**src/rtl/fallthrough_small_fifo.sv**
```systemverilog
// ---------------------------------------------------------------------------
// fallthrough_small_fifo
//   Shallow first-word-fall-through FIFO for packet-pipeline input buffering.
//   The head word is presented on dout whenever empty=0, and rd_en pops it.
//   Upstream throttles on nearly_full, which leaves one word of slack.
//
// Ports
//   clk          in            rising-edge clock
//   reset        in            synchronous, active-high
//   din          in  [WIDTH]   write data
//   wr_en        in            push din (ignored while full)
//   rd_en        in            pop head word (ignored while empty)
//   dout         out [WIDTH]   head word, valid while empty=0
//   full         out           occupancy == depth
//   nearly_full  out           occupancy >= depth-1
//   prog_full    out           occupancy >= PROG_FULL_THRESHOLD
//   empty        out           occupancy == 0
//
// Build option
//   FALLTHROUGH_SMALL_FIFO_CHECK_EN : compiles in simulation-only messages for
//   writes to a full FIFO and reads from an empty FIFO. The datapath is the
//   same with or without it.
// ---------------------------------------------------------------------------
module fallthrough_small_fifo #(
    parameter int unsigned WIDTH               = 72,
    parameter int unsigned MAX_DEPTH_BITS      = 3,
    parameter int unsigned PROG_FULL_THRESHOLD = 2**MAX_DEPTH_BITS - 1
) (
    input  logic             clk,
    input  logic             reset,
    input  logic [WIDTH-1:0] din,
    input  logic             wr_en,
    input  logic             rd_en,
    output logic [WIDTH-1:0] dout,
    output logic             full,
    output logic             nearly_full,
    output logic             prog_full,
    output logic             empty
);

    localparam int unsigned DEPTH = 2**MAX_DEPTH_BITS;
    localparam int unsigned PW    = MAX_DEPTH_BITS;
    localparam int unsigned CW    = MAX_DEPTH_BITS + 1;

    localparam logic [CW-1:0] CNT_FULL  = CW'(DEPTH);
    localparam logic [CW-1:0] CNT_NFULL = CW'(DEPTH - 1);
    localparam logic [CW-1:0] CNT_PROG  = CW'(PROG_FULL_THRESHOLD);

    logic [WIDTH-1:0] mem_q [DEPTH];

    logic [PW-1:0] wp_q, wp_d;
    logic [PW-1:0] rp_q, rp_d;
    logic [CW-1:0] cnt_q, cnt_d;

    logic wr_acc;
    logic rd_acc;

    // Flags are decoded straight from the occupancy counter.
    assign full        = (cnt_q == CNT_FULL);
    assign nearly_full = (cnt_q >= CNT_NFULL);
    assign prog_full   = (cnt_q >= CNT_PROG);
    assign empty       = (cnt_q == '0);

    // The head word falls through combinationally from the read pointer.
    assign dout = mem_q[rp_q];

    // Accept qualification and next-state for the pointers and occupancy.
    always_comb begin
        wr_acc = wr_en && !full;
        rd_acc = rd_en && !empty;
        wp_d   = wp_q;
        rp_d   = rp_q;
        cnt_d  = cnt_q + CW'(wr_acc) - CW'(rd_acc);
        if (wr_acc) begin
            wp_d = wp_q + PW'(1);
        end
        if (rd_acc) begin
            rp_d = rp_q + PW'(1);
        end
    end

    // Pointer and counter state. Reset discards all stored words.
    always_ff @(posedge clk) begin
        if (reset) begin
            wp_q  <= '0;
            rp_q  <= '0;
            cnt_q <= '0;
        end else begin
            wp_q  <= wp_d;
            rp_q  <= rp_d;
            cnt_q <= cnt_d;
        end
    end

    // Storage array. Its contents are left alone by reset.
    always_ff @(posedge clk) begin
        if (!reset && wr_acc) begin
            mem_q[wp_q] <= din;
        end
    end

`ifdef FALLTHROUGH_SMALL_FIFO_CHECK_EN
    // Simulation-only misuse messages.
    always @(posedge clk) begin
        if (!reset) begin
            if (wr_en && full) begin
                $display("%0t ERROR: write to full fifo %m", $time);
            end
            if (rd_en && empty) begin
                $display("%0t ERROR: read from empty fifo %m", $time);
            end
        end
    end
`else
`endif

endmodule

```
**config.mk**
```make
export PLATFORM = asap7
export DESIGN_NAME = fallthrough_small_fifo
export DESIGN_NICKNAME = d
export VERILOG_FILES = /design/src/rtl/fallthrough_small_fifo.sv
export SDC_FILE = /design/constraint.sdc
export NUM_CORES = 1
export LEC_CHECK = 0
export ABC_AREA = 1
export BUFFER_PORTS_ARGS = -buffer_cell BUFx2_ASAP7_75t_R
export CAP_MARGIN = 20
export CELL_PAD_IN_SITES_DETAIL_PLACEMENT = 0
export CELL_PAD_IN_SITES_GLOBAL_PLACEMENT = 1
export CORE_ASPECT_RATIO = 1.2
export CORE_UTILIZATION = 45
export CORNER = TC
export CTS_CLUSTER_DIAMETER = 25
export CTS_CLUSTER_SIZE = 25
export DETAILED_ROUTE_END_ITERATION = 8
export GPL_TIMING_DRIVEN = 0
export PLACE_DENSITY = 0.78
export SETUP_SLACK_MARGIN = 20.0
export SKIP_CTS_REPAIR_TIMING = 1
export SYNTH_ARGS = -nofsm -noshare
export SYNTH_HDL_FRONTEND = slang
export SYNTH_SLANG_ARGS = --single-unit
```
**constraint.sdc**
```tcl
# times in ps, capacitances in fF
create_clock -name clk -period 260 [get_ports clk]
set_input_delay 13 -clock clk [delete_from_list [all_inputs] [get_ports clk]]
set_output_delay 13 -clock clk [all_outputs]
set_load 2 [all_outputs]
```
# --- Word level (Yosys, flattened, before mapping) ---
# Memories as Yosys holds them, arrays and structs flattened. A register that Yosys moved wholly into a read port is not among the register bits.
# Index checks and enable logic that the tools add are counted.
op_classes:
  add_sub_neg: 4
  n_eq_ne: 1
  mux: 4
  n_reduce_logical: 7
  order_cmp: 1
ops:
  columns: ["operator", "count"]
  rows:
  - ["3-bit by 1-bit adder with 3-bit output, second input constant", 2]
  - ["3-bit 2-to-1 mux", 2]
  - ["4-bit by 1-bit adder with 4-bit output", 1]
  - ["4-bit == test, second input constant", 1]
  - ["4-bit by 3-bit greater-or-equal comparator with 1-bit output, second input constant", 1]
  - ["4-bit zero test", 1]
  - ["4-bit by 1-bit subtractor with 4-bit output", 1]
  - ["1-bit logical AND", 3]
  - ["1-bit zero test", 3]
  - ["1-bit 2-to-1 mux", 2]
totals:
  regBits: 10
  out_inout_bits: 76
  ram_bits: 576
  input_bits: 76
  memories: 1
  elab_cells: 21
mem_list:
  columns: ["memory", "words", "word_bits", "rd", "rd_clocked_by_memory_dff", "wr", "line", "rtl"]
  rows:
  - ["mem_q", 8, 72, 1, 1, 1, "49", "logic [WIDTH-1:0] mem_q [DEPTH];"]

# --- Logic depth before layout (Yosys ltp) ---
# Gate-level depths: netlist of run 1.
depth:
  word_depth: 6
  ltp_mapped: 9
  ltp_nobuf: 8

# --- Worst setup path before layout of run 1 ---
# OpenSTA, ideal clock, no wires.
synth_timing:
  path_kind: "reg2reg"
  startpoint: "reg cnt_q[0]"
  endpoint: "mem mem_q[0][63]"
  path_buffers: 3
  path_slack_ps: -31.2
  t_required_ps: 239.4
  stages_incl_launch_ff: 10
  setup_time_ps: 20.6
  arrival_ps: 270.6
  period_less_slack_ps: 291.2
  path_cell_list: "DFFHQNx1 INVx2 NOR2x1 AOI21x1 AND3x1 BUFx6f BUFx6f BUFx6f NAND3x1 NAND2x1"
synth_via:
  elab_chain_cells: 6
synth_lines:
  columns: ["element", "line", "rtl"]
  rows:
  - ["start: declaration", "53", "logic [CW-1:0] cnt_q, cnt_d;"]
  - ["start signal: assignment", "91", "cnt_q <= cnt_d;"]
  - ["4-bit == test", "59", "assign full = (cnt_q == CNT_FULL);"]
  - ["1-bit zero test", "69", "wr_acc = wr_en && !full;"]
  - ["1-bit logical AND", "69", null]
  - ["1-bit logical AND", "97", "if (!reset && wr_acc) begin"]
  - ["1-bit 2-to-1 mux", "97", null]
  - ["1-bit 2-to-1 mux (implied by the code)", "98", "mem_q[wp_q] <= din;"]
  - ["end: declaration", "49", null]
# No other way between the ends.

==> impl_metrics.json, run 1 <==
{
  "fin_crit_sh_pct": 151,
  "worst_slew_pin_slew_ps": 125,
  "finalHoldViolCount": 0,
  "ys_top_cells_by_area": "DFFHQNx1 (37%), AO21x1 (24%), NAND2x1 (12%), NAND3x1 (9.9%), OR4x1 (6.3%)",
  "hpwlAfterDp_um": 9920,
  "fp.dieH_um": 37.3,
  "worstHoldPathType": "in -> reg",
  "overflow": 0,
  "vdd_drop_max_v": 0.00787,
  "cp_slowest_cell": "DFFHQNx1",
  "slew_violations": 0,
  "hold_slack_ps": 2.62,
  "nNetsFinal": 4299,
  "p_total_mw": 10.6,
  "slew_headroom_pct": 60.9,
  "crit_path_end_kind": "output port",
  "max_freq_mhz": 2560,
  "p_leak_nw": 519,
  "status": "complete, but fails checks",
  "std_cell_rows": 130,
  "cpPeakStageDelay_ps": 56,
  "cts_buffers": 27,
  "hp-start": "din[71]",
  "place_area_sq_um": 488,
  "ff2ff_path_depth": 7,
  "path_cells": "BUFx6f -> INVx8 -> BUFx6f -> BUFx3 -> AO21x1 -> AO21x1 -> AO21x1 -> NAND2x1 -> BUFx2",
  "setup_ws_ps": -131,
  "ys_seq_area_share_pct": 36.7,
  "p_int_mw": 6.99,
  "synthCells": 3719,
  "routed_via_density": 8.08,
  "startpoint_type": "flip-flop",
  "first_pass_iters": 4,
  "insertion_delay_ps": 103,
  "tns_ps": -45562,
  "arrival_ps": 378,
  "synthDistinctLibCells": 23,
  "cts_sinks": 589,
  "post-place-ws_ps": -163,
  "grtUsageTotal_pct": 13.2,
  "criticalPathCategory": "reg -> out",
  "wl_per_cell_um": 3.11,
  "dieArea_sq_um": 1170,
  "utilization_pct": 52.8,
  "clk_pin_slew_ps": 21,
  "grt_first_pass_wirelength_um": 19100,
  "coreArea_sq_um": 1030,
  "synth_top_area_cell": "DFFHQNx1",
  "path_max_fanout": 10,
  "synth_top_area_share_pct": 36.7,
  "switching_share_pct": 34.3,
  "cpMostUsedCell": "AO21x1",
  "drtIter0Drc": 617,
  "die_w_um": 31.4,
  "r2r-end": "mem_q[1][16]",
  "vias": 36761,
  "p_seq_share_pct": 41.6,
  "finalNonFillerCells": 4547,
  "whs_path_depth": 6,
  "drt-total-wl_um": 14100,
  "ant_nets": 0,
  "async_flop_share_pct": 0,
  "design_area_sq_um": 544,
  "setup_viol": 655,
  "failed_checks": "negative setup slack",
  "cts_tree": "done",
  "r2r_slack_ps": -105,
  "port_buffers": 79,
  "max-cap-violations": 0,
  "rr_startpoint": "wp_q[1]",
  "yosys_warnings": 1,
  "start_util_pct": 45.3,
  "grt_pass1_vias": 30613,
  "drc": 0,
  "grt_max_degree": 26,
  "rsz0062_at_grt": "true",
  "synthFlopType": "DFFHQNx1",
  "required_ps": 247,
  "finClkSkew_ps": 10.3,
  "whs_endpoint": "mem_q[0][71]",
  "syn_area_sq_um": 468,
  "synth.net_count": 3796,
  "drive_gt1_share_pct": 24.3,
  "clk_path_buf_depth": 3,
  "diodes": 0,
  "syn_to_final_growth_pct": 16.4,
  "p_sw_mw": 3.64,
  "place_congestion": 0.592,
  "ys_seq_elements": 589,
  "post-place-cells": 4124,
  "avgSynthCellArea_sq_um": 0.126,
  "pwr-share-clk_pct": 14.9,
  "share_comb_of_total_power_pct": 43.4,
  "powerDensity_nw_per_um2": 19500,
  "layout_min_cycle_time_ps": 391,
  "io_pins": 152,
  "htree_num_levels": 1,
  "cts-root-buf": "BUFx8"
}
[registers in the layout (all words and copies together) (netlist names), named ones only]
register	count
wp_q	3
rp_q	3
mem_q	576
cnt_q	4
[worst max-delay path, delay by kind of cell, from the launching register on]
| kind | cells | cell delay (ps) |
|---|---|---|
| DFF | 1 | 56 |
| AOI/OAI and AO/OA | 3 | 71 |
| buffers and inverters | 5 | 116 |
| and+or+nand+nor | 1 | 15 |
[worst max-delay path by stage]
| stage | start | to | slack [ps] |
|---|---|---|---|
| final | flip-flop | dout[34] | -131 |
| after global routing | flip-flop | dout[0] | -143 |
| after CTS | flip-flop | dout[0] | -278 |
| after detailed placement | flip-flop | dout[0] | -163 |
| after global placement | flip-flop | dout[18] | -164 |
| after floorplan | cnt_q[0] | mem_q[0][63] | -31 |
[layer usage]
metal | vias up | GRT usage (%) | wire length, um
M6 | 3 | 0 | 0
M2 | 20705 | 30.2 | 5240
M5 | 3 | 2.06 | 316
M7 | - | 0 | 7
M4 | 224 | 1.81 | 1170
M3 | 2071 | 29.5 | 7410
M1 | 13755 | - | -
[cell usage after synthesis (all sizes together), types with 4 or more instances]
library cell and n:
OR4 288, OAI21 6, AND3 6, BUF 465
DFFHQN 589, NAND3 290, NOR2 14, AOI21 4
AND2 6, AO21 1297, NAND2 658, INV 89
[power by group through the flow]
| stage | registers (mW) | clock network, mW | logic [mW] |
|---|---|---|---|
| final | 4.43 | 1.59 | 4.62 |
| after global routing | 4.46 | 1.65 | 4.80 |
| after CTS | 4.43 | 1.58 | 4.21 |
| after detailed placement | 4.53 | 0 | 4.19 |
| after global placement | 4.53 | 0 | 4.18 |
| after floorplan | 4.46 | 0 | 3.40 |
[cell type report]
| class | instances | area [sq um] |
|---|---|---|
| buffer | 463 | 50.4 |
| fill | 5576 | 487 |
| timing repair buffer | 476 | 43.6 |
| sequential | 589 | 172 |
| multi-input combinational | 2576 | 256 |
| clock inverter | 1 | 0.321 |
| clock buffer | 27 | 8.22 |
| inverter | 89 | 4.33 |
| tap | 326 | 9.51 |
[cell usage in the layout (no fill, tap or decap)]
| cell | n |
|---|---|
| AO21x1 | 1296 |
| NAND2x1 | 657 |
| BUFx2 | 643 |
| DFFHQNx1 | 588 |
| OR4x1 | 288 |
| NAND3x1 | 255 |
| BUFx3 | 107 |
| BUFx12f | 92 |
| INVx1 | 82 |
| BUFx6f | 73 |
| NAND3x2 | 35 |
| BUFx16f | 25 |
| BUFx4f | 18 |
| NOR2x1 | 10 |
| AND3x1 | 6 |
| OAI21x1 | 6 |
| AND2x2 | 6 |
| NOR2x2 | 4 |
| AOI21x1 | 4 |
| BUFx4 | 4 |
| INVx4 | 3 |
| BUFx8 | 3 |
| INVx3 | 2 |
| OR3x1 | 2 |
| XOR2x2 | 2 |
| OA21x2 | 2 |
| NAND2x2 | 1 |
| BUFx10 | 1 |
| INVx11 | 1 |
| INVx8 | 1 |
| AO21x2 | 1 |
| FAx1 | 1 |
| CKINVDCx8 | 1 |
| DFFHQNx2 | 1 |
[logic make-up (layout without fill, tap and decap cells)]
kind of cell / after synthesis / in the layout / share of synthesized area [%]
AND/OR/NAND/NOR: 1264 / 1264 / 29.1
XOR/XNOR: 2 / 2 / 0.0686
flip-flops: 589 / 589 / 36.7
buffers and inverters: 554 / 1056 / 9.51
adder cells (fa/ha/maj): 1 / 1 / 0.0437
AO/OA/AOI/OAI: 1309 / 1309 / 24.6
Note: power is estimated with default switching activity, not from simulation.
==> run 2: changes to the inputs <==
REMOVE_ABC_BUFFERS = 1   (was default)
==> run 2 against run 1 <==
Against the previous run: the run still ends with negative setup slack unresolved; critical path depth is 2 higher; cell count is 1.1% lower; fmax is 15% lower; design area is 4.3% higher; combinational power is 4.5% higher; sequential power hardly changed; largest power group unchanged.
==> impl_metrics.json, run 2 (synthesis results as in run 1) <==
{
  "diodes": 0,
  "path_cells": "BUFx16f -> BUFx16f -> CKINVDCx20 -> BUFx24 -> BUFx24 -> BUFx24 -> AO21x1 -> AO21x1 -> AO21x1 -> NAND2x1 -> BUFx3",
  "routed_via_density": 8.05,
  "htree_num_levels": 1,
  "status": "complete, but fails checks",
  "cts-root-buf": "BUFx8",
  "criticalPathCategory": "reg -> out",
  "io_pins": 152,
  "cts_tree": "done",
  "vdd_drop_max_v": 0.00771,
  "use_m3_pct": 21.2,
  "grt.m2_usage_pct": 25.4,
  "wl_per_cell_um": 2.81,
  "drc": 0,
  "insertion_delay_ps": 103,
  "finalNonFillerCells": 4495,
  "drt-total-wl_um": 12600,
  "cp_slowest_cell": "DFFHQNx3",
  "max-cap-violations": 0,
  "layout_commonest_cell": "AO21x1",
  "r2r_slack_ps": -139,
  "largest_reg_flops": 576,
  "std_cell_rows": 130,
  "cts_sinks": 589,
  "rr_startpoint": "cnt_q[0]",
  "layout_common_cells": "AO21x1 (1,297), NAND2x1 (657), DFFHQNx1 (584), BUFx2 (423), OR4x1 (288)",
  "design_area_sq_um": 568,
  "setup_viol": 650,
  "cpPeakStageDelay_ps": 80,
  "ant_nets": 0,
  "start_util_pct": 45.3,
  "utilization_pct": 55.1,
  "p_total_mw": 10.8,
  "drtIter0Drc": 738,
  "tns_ps": -67739,
  "overflow": 0,
  "coreArea_sq_um": 1030,
  "m4_usage_pct": 1.52,
  "grtUsageTotal_pct": 10.3,
  "slew_violations": 0,
  "r2r-end": "mem_q[1][51]",
  "first_pass_iters": 6,
  "max_freq_mhz": 2180,
  "largest-register": "mem_q",
  "drive_gt1_share_pct": 22.9,
  "clk_pin_slew_ps": 20,
  "hp-start": "reset",
  "nNetsFinal": 4237,
  "die_w_um": 31.4,
  "worstHoldPathType": "in -> reg",
  "reg_top3": "mem_q x576, cnt_q x4",
  "required_ps": 247,
  "dieArea_sq_um": 1170,
  "fp.dieH_um": 37.3,
  "whs_path_depth": 5,
  "crit_path_end_kind": "output port",
  "grt_first_pass_wirelength_um": 15800,
  "fin_crit_sh_pct": 176,
  "layout_min_cycle_time_ps": 459,
  "post-place-cells": 3872,
  "place_congestion": 0.521,
  "vias": 36194,
  "path_max_fanout": 7,
  "busiest_layer": "M2",
  "p_leak_nw": 600,
  "finClkSkew_ps": 12.5,
  "powerDensity_nw_per_um2": 19100,
  "startpoint_type": "flip-flop",
  "hold_slack_ps": 3.40,
  "setup_ws_ps": -199,
  "rsz0062_at_grt": "true",
  "whs_endpoint": "wp_q[1]",
  "slew_headroom_pct": 28.5,
  "hpwlAfterDp_um": 6430,
  "failed_checks": "negative setup slack",
  "grt_pass1_vias": 28908,
  "port_buffers": 151,
  "ff2ff_path_depth": 15,
  "syn_to_final_growth_pct": 21.5,
  "grt_max_degree": 113,
  "arrival_ps": 446,
  "worst_slew_pin_slew_ps": 229,
  "cts_buffers": 27,
  "clk_path_buf_depth": 3,
  "post-place-ws_ps": -306,
  "place_area_sq_um": 486,
  "finalHoldViolCount": 0
}
[run 2: cell count changes in the layout (fill, tap and decap cells not counted), moves of 4 or more]
cell / delta
BUFx2: -220
BUFx16f: +74
BUFx6f: -8
NAND3x1: +28
DFFHQNx1: -4
NAND3x2: -28
BUFx4f: -13
BUFx12f: +4
BUFx10: +26
BUFx8: +24
BUFx3: +39
BUFx24: +14
INVx6: +4
[run 2: where the power goes]
part	total [mW]	internal [mW]	switching, mW
registers	4.40	4.01	0.389
clock network	1.62	0.717	0.901
logic	4.83	2.53	2.29
total	10.8	7.27	3.58
[run 2: worst max path at each step]
stage                         start           end  cells after the start
after detailed placement      reset  mem_q[2][26]                     13
after CTS                 flip-flop      dout[62]                     11
after floorplan            cnt_q[0]   mem_q[0][0]                      6
final                     flip-flop      dout[43]                     11
after global routing      flip-flop      dout[43]                     11
after global placement    flip-flop      dout[38]                      6
[run 2: worst max-delay path, delay by kind of cell (launching register included)]
family / cells / cell delay (ps)
simple gates: 1 / 17
flops: 1 / 80
compound gates: 3 / 66
buf+inv: 7 / 164
[run 2: layout make-up]
type / instances / area (sq um)
Inverter: 89 / 5.39
Multi-Input combinational cell: 2578 / 253
Fill cell: 5207 / 463
Timing Repair inverter: 4 / 0.467
Tap cell: 326 / 9.51
Timing Repair Buffer: 871 / 119
Sequential cell: 589 / 172
Clock buffer: 37 / 8.95
Clock inverter: 1 / 0.321
[run 2: routing by layer]
| layer | vias to the layer above | wire [um] |
|---|---|---|
| M2 | 20198 | 4850 |
| M3 | 2176 | 6310 |
| M4 | 150 | 1290 |
| M1 | 13670 | - |
| M6 | 0 | 0 |
| M7 | - | 0 |
| M5 | 0 | 178 |
==> run 3: changes to the inputs <==
ABC_AREA = default   (was 1)
==> run 3 against run 2 <==
Against the previous run: the flow still finishes with violations (negative setup slack); clock skew about the same; via count decreased by 6.3%; synthesized cell count decreased by 13%; highest routed layer unchanged.
==> impl_metrics.json, run 3 <==
{
  "nNetsFinal": 3765,
  "drive_gt1_share_pct": 33.5,
  "status": "complete, but fails checks",
  "fp.dieH_um": 35.0,
  "finClkSkew_ps": 12.5,
  "slew_violations": 0,
  "drc": 0,
  "finalNonFillerCells": 4003,
  "post-place-ws_ps": -244,
  "synthDistinctLibCells": 25,
  "slew_headroom_pct": 40.1,
  "pwr-share-clk_pct": 14.2,
  "netlist_top_cells_count": "DFFHQNx1 (589), AO21x1 (578), INVx1 (299), NAND2x1 (291), OA211x2 (291)",
  "wl_per_cell_um": 2.98,
  "switching_share_pct": 31.7,
  "p_int_mw": 7.71,
  "arrival_ps": 444,
  "largest-register": "mem_q",
  "layout_commonest_cell": "DFFHQNx1",
  "p_total_mw": 11.3,
  "synthFlopType": "DFFHQNx1",
  "worstHoldPathType": "in -> reg",
  "syn_to_final_growth_pct": 24.1,
  "htree_num_levels": 1,
  "path_max_fanout": 17,
  "failed_checks": "negative setup slack",
  "cts_tree": "done",
  "crit_cells": 9,
  "synth_compound_area_share_pct": 29.1,
  "dieArea_sq_um": 1030,
  "finalHoldViolCount": 0,
  "worst_slew_pin_slew_ps": 192,
  "post-place-cells": 3459,
  "async_flop_share_pct": 0,
  "ys_seq_elements": 589,
  "crit_family": "buffers and inverters",
  "yosys_warnings": 1,
  "insertion_delay_ps": 104,
  "synth_comb_area_leader": "compound AO/OA/AOI/OAI gates",
  "fin_crit_sh_pct": 176,
  "syn_area_sq_um": 409,
  "p_seq_share_pct": 36.8,
  "die_w_um": 29.5,
  "grt_first_pass_wirelength_um": 15100,
  "whs_path_depth": 6,
  "clk_pin_slew_ps": 22,
  "io_pins": 152,
  "synthCells": 3224,
  "largest_reg_flops": 576,
  "first_pass_iters": 4,
  "utilization_pct": 56.0,
  "drtIter0Drc": 756,
  "design_area_sq_um": 507,
  "cp.buffers_inverters": 5,
  "start_util_pct": 45.2,
  "overflow": 0,
  "hold_slack_ps": 7.05,
  "place_area_sq_um": 435,
  "vdd_drop_max_v": 0.00951,
  "startpoint_type": "flip-flop",
  "routed_via_density": 8.48,
  "required_ps": 247,
  "p_leak_nw": 541,
  "reg_top3": "mem_q x576, cnt_q x4",
  "yosys.area_share.simple_pct": 19.0,
  "share_comb_of_total_power_pct": 48.9,
  "avgSynthCellArea_sq_um": 0.127,
  "clk_path_buf_depth": 3,
  "setup_ws_ps": -197,
  "port_buffers": 151,
  "vias": 33930,
  "grt_pass1_vias": 27712,
  "cpMostUsedCell": "BUFx16f",
  "max-cap-violations": 0,
  "tns_ps": -77871,
  "layout_min_cycle_time_ps": 457,
  "diodes": 0,
  "crit_path_end_kind": "output port",
  "rsz0062_at_grt": "true",
  "coreArea_sq_um": 905,
  "ys_seq_area_share_pct": 42.0,
  "ant_nets": 0,
  "setup_viol": 656,
  "grt_max_degree": 73,
  "layout_common_cells": "DFFHQNx1 (583), AO21x1 (578), BUFx2 (414), INVx1 (296), OA211x2 (291)",
  "cts_buffers": 27,
  "place_congestion": 0.521,
  "cpPeakStageDelay_ps": 81,
  "synth-adder-area-share_pct": 0.0499,
  "ff2ff_path_depth": 6,
  "cts-root-buf": "BUFx8",
  "cp_slowest_cell": "DFFHQNx3",
  "criticalPathCategory": "reg -> out",
  "grtUsageTotal_pct": 11.3,
  "std_cell_rows": 122,
  "synth_top_area_share_pct": 42.0,
  "p_sw_mw": 3.57,
  "path_cells": "BUFx16f -> BUFx4f -> BUFx16f -> BUFx16f -> NAND2x1 -> OA211x2 -> OR3x1 -> AND2x2 -> BUFx2",
  "hpwlAfterDp_um": 6140,
  "synth.most_common_cell": "DFFHQNx1",
  "fill_cells": 4520,
  "ys_top_cells_by_area": "DFFHQNx1 (42%), AO21x1 (12%), OA211x2 (8.3%), AOI21x1 (8.2%), AND4x1 (7.2%)",
  "cts_sinks": 589,
  "synth_top_area_cell": "DFFHQNx1",
  "drt-total-wl_um": 11900,
  "synth-xor-area-share_pct": 0.314,
  "powerDensity_nw_per_um2": 22200,
  "max_freq_mhz": 2190
}
## run 3: changes by cell type in the layout (fill, tap and decap cells not counted), moves of 25 or more
cell / change
AO21x1: -719
NAND2x1: -392
OA211x2: +291
AND4x1: +290
OR4x1: -286
AOI21x1: +285
NAND3x1: -283
INVx1: +217
OR3x1: +143
AND2x2: +78
BUFx3: -57
BUFx12f: -40
NAND2x2: +25
## run 3: path summary, 6_finish.rpt
kind / to / from / slack [ps]
setup / recovery: dout[22] / flip-flop / -197
hold / removal: mem_q[2][52] / din[52] / 7
setup reg to reg: mem_q[6][26] / wp_q[2] / -165
hold reg to reg: mem_q[7][23] / mem_q[7][23] / 65
## run 3: layout make-up
type / instances / area, sq um / share of cell area (%)
repair buffers: 752 / 102 / 20.0
clock buffers: 37 / 8.95 / 1.76
repair inverters: 2 / 0.233 / 0.0460
flip-flops and latches: 589 / 172 / 33.9
clock inverters: 1 / 0.321 / 0.0632
well taps: 306 / 8.92 / 1.76
inverters: 299 / 13.9 / 2.74
multi-input cells: 2017 / 202 / 39.7
## run 3: per-layer routing
layer | wire length [um] | track usage [%]
M7 | 0 | 0
M4 | 1480 | 1.94
M6 | 0 | 0
M2 | 4190 | 27.1
M3 | 6090 | 23.8
M5 | 168 | 1.85
## run 3: worst reg2reg max path: stages, from the launching register on
cell and delay, ps:
DFFHQNx1 78, NOR2x1 73, BUFx10 53, BUFx10 32, AND2x2 77, BUFx16f 46
AO21x1 51
## run 3: cells by family after synthesis
logic type / after synthesis
adder cells (fa/ha/maj): 1
XOR/XNOR: 8
flip-flops: 589
AO/OA/AOI/OAI: 1164
buffers and inverters: 632
AND/OR/NAND/NOR: 830
## run 3: power groups by stage
stage | registers [mW] | logic, mW | clock network (mW)
after global routing | 4.18 | 5.71 | 1.67
final | 4.15 | 5.52 | 1.60
after detailed placement | 4.28 | 4.09 | 0
after CTS | 4.18 | 4.11 | 1.60
after floorplan | 4.28 | 2.23 | 0
after global placement | 4.31 | 2.57 | 0
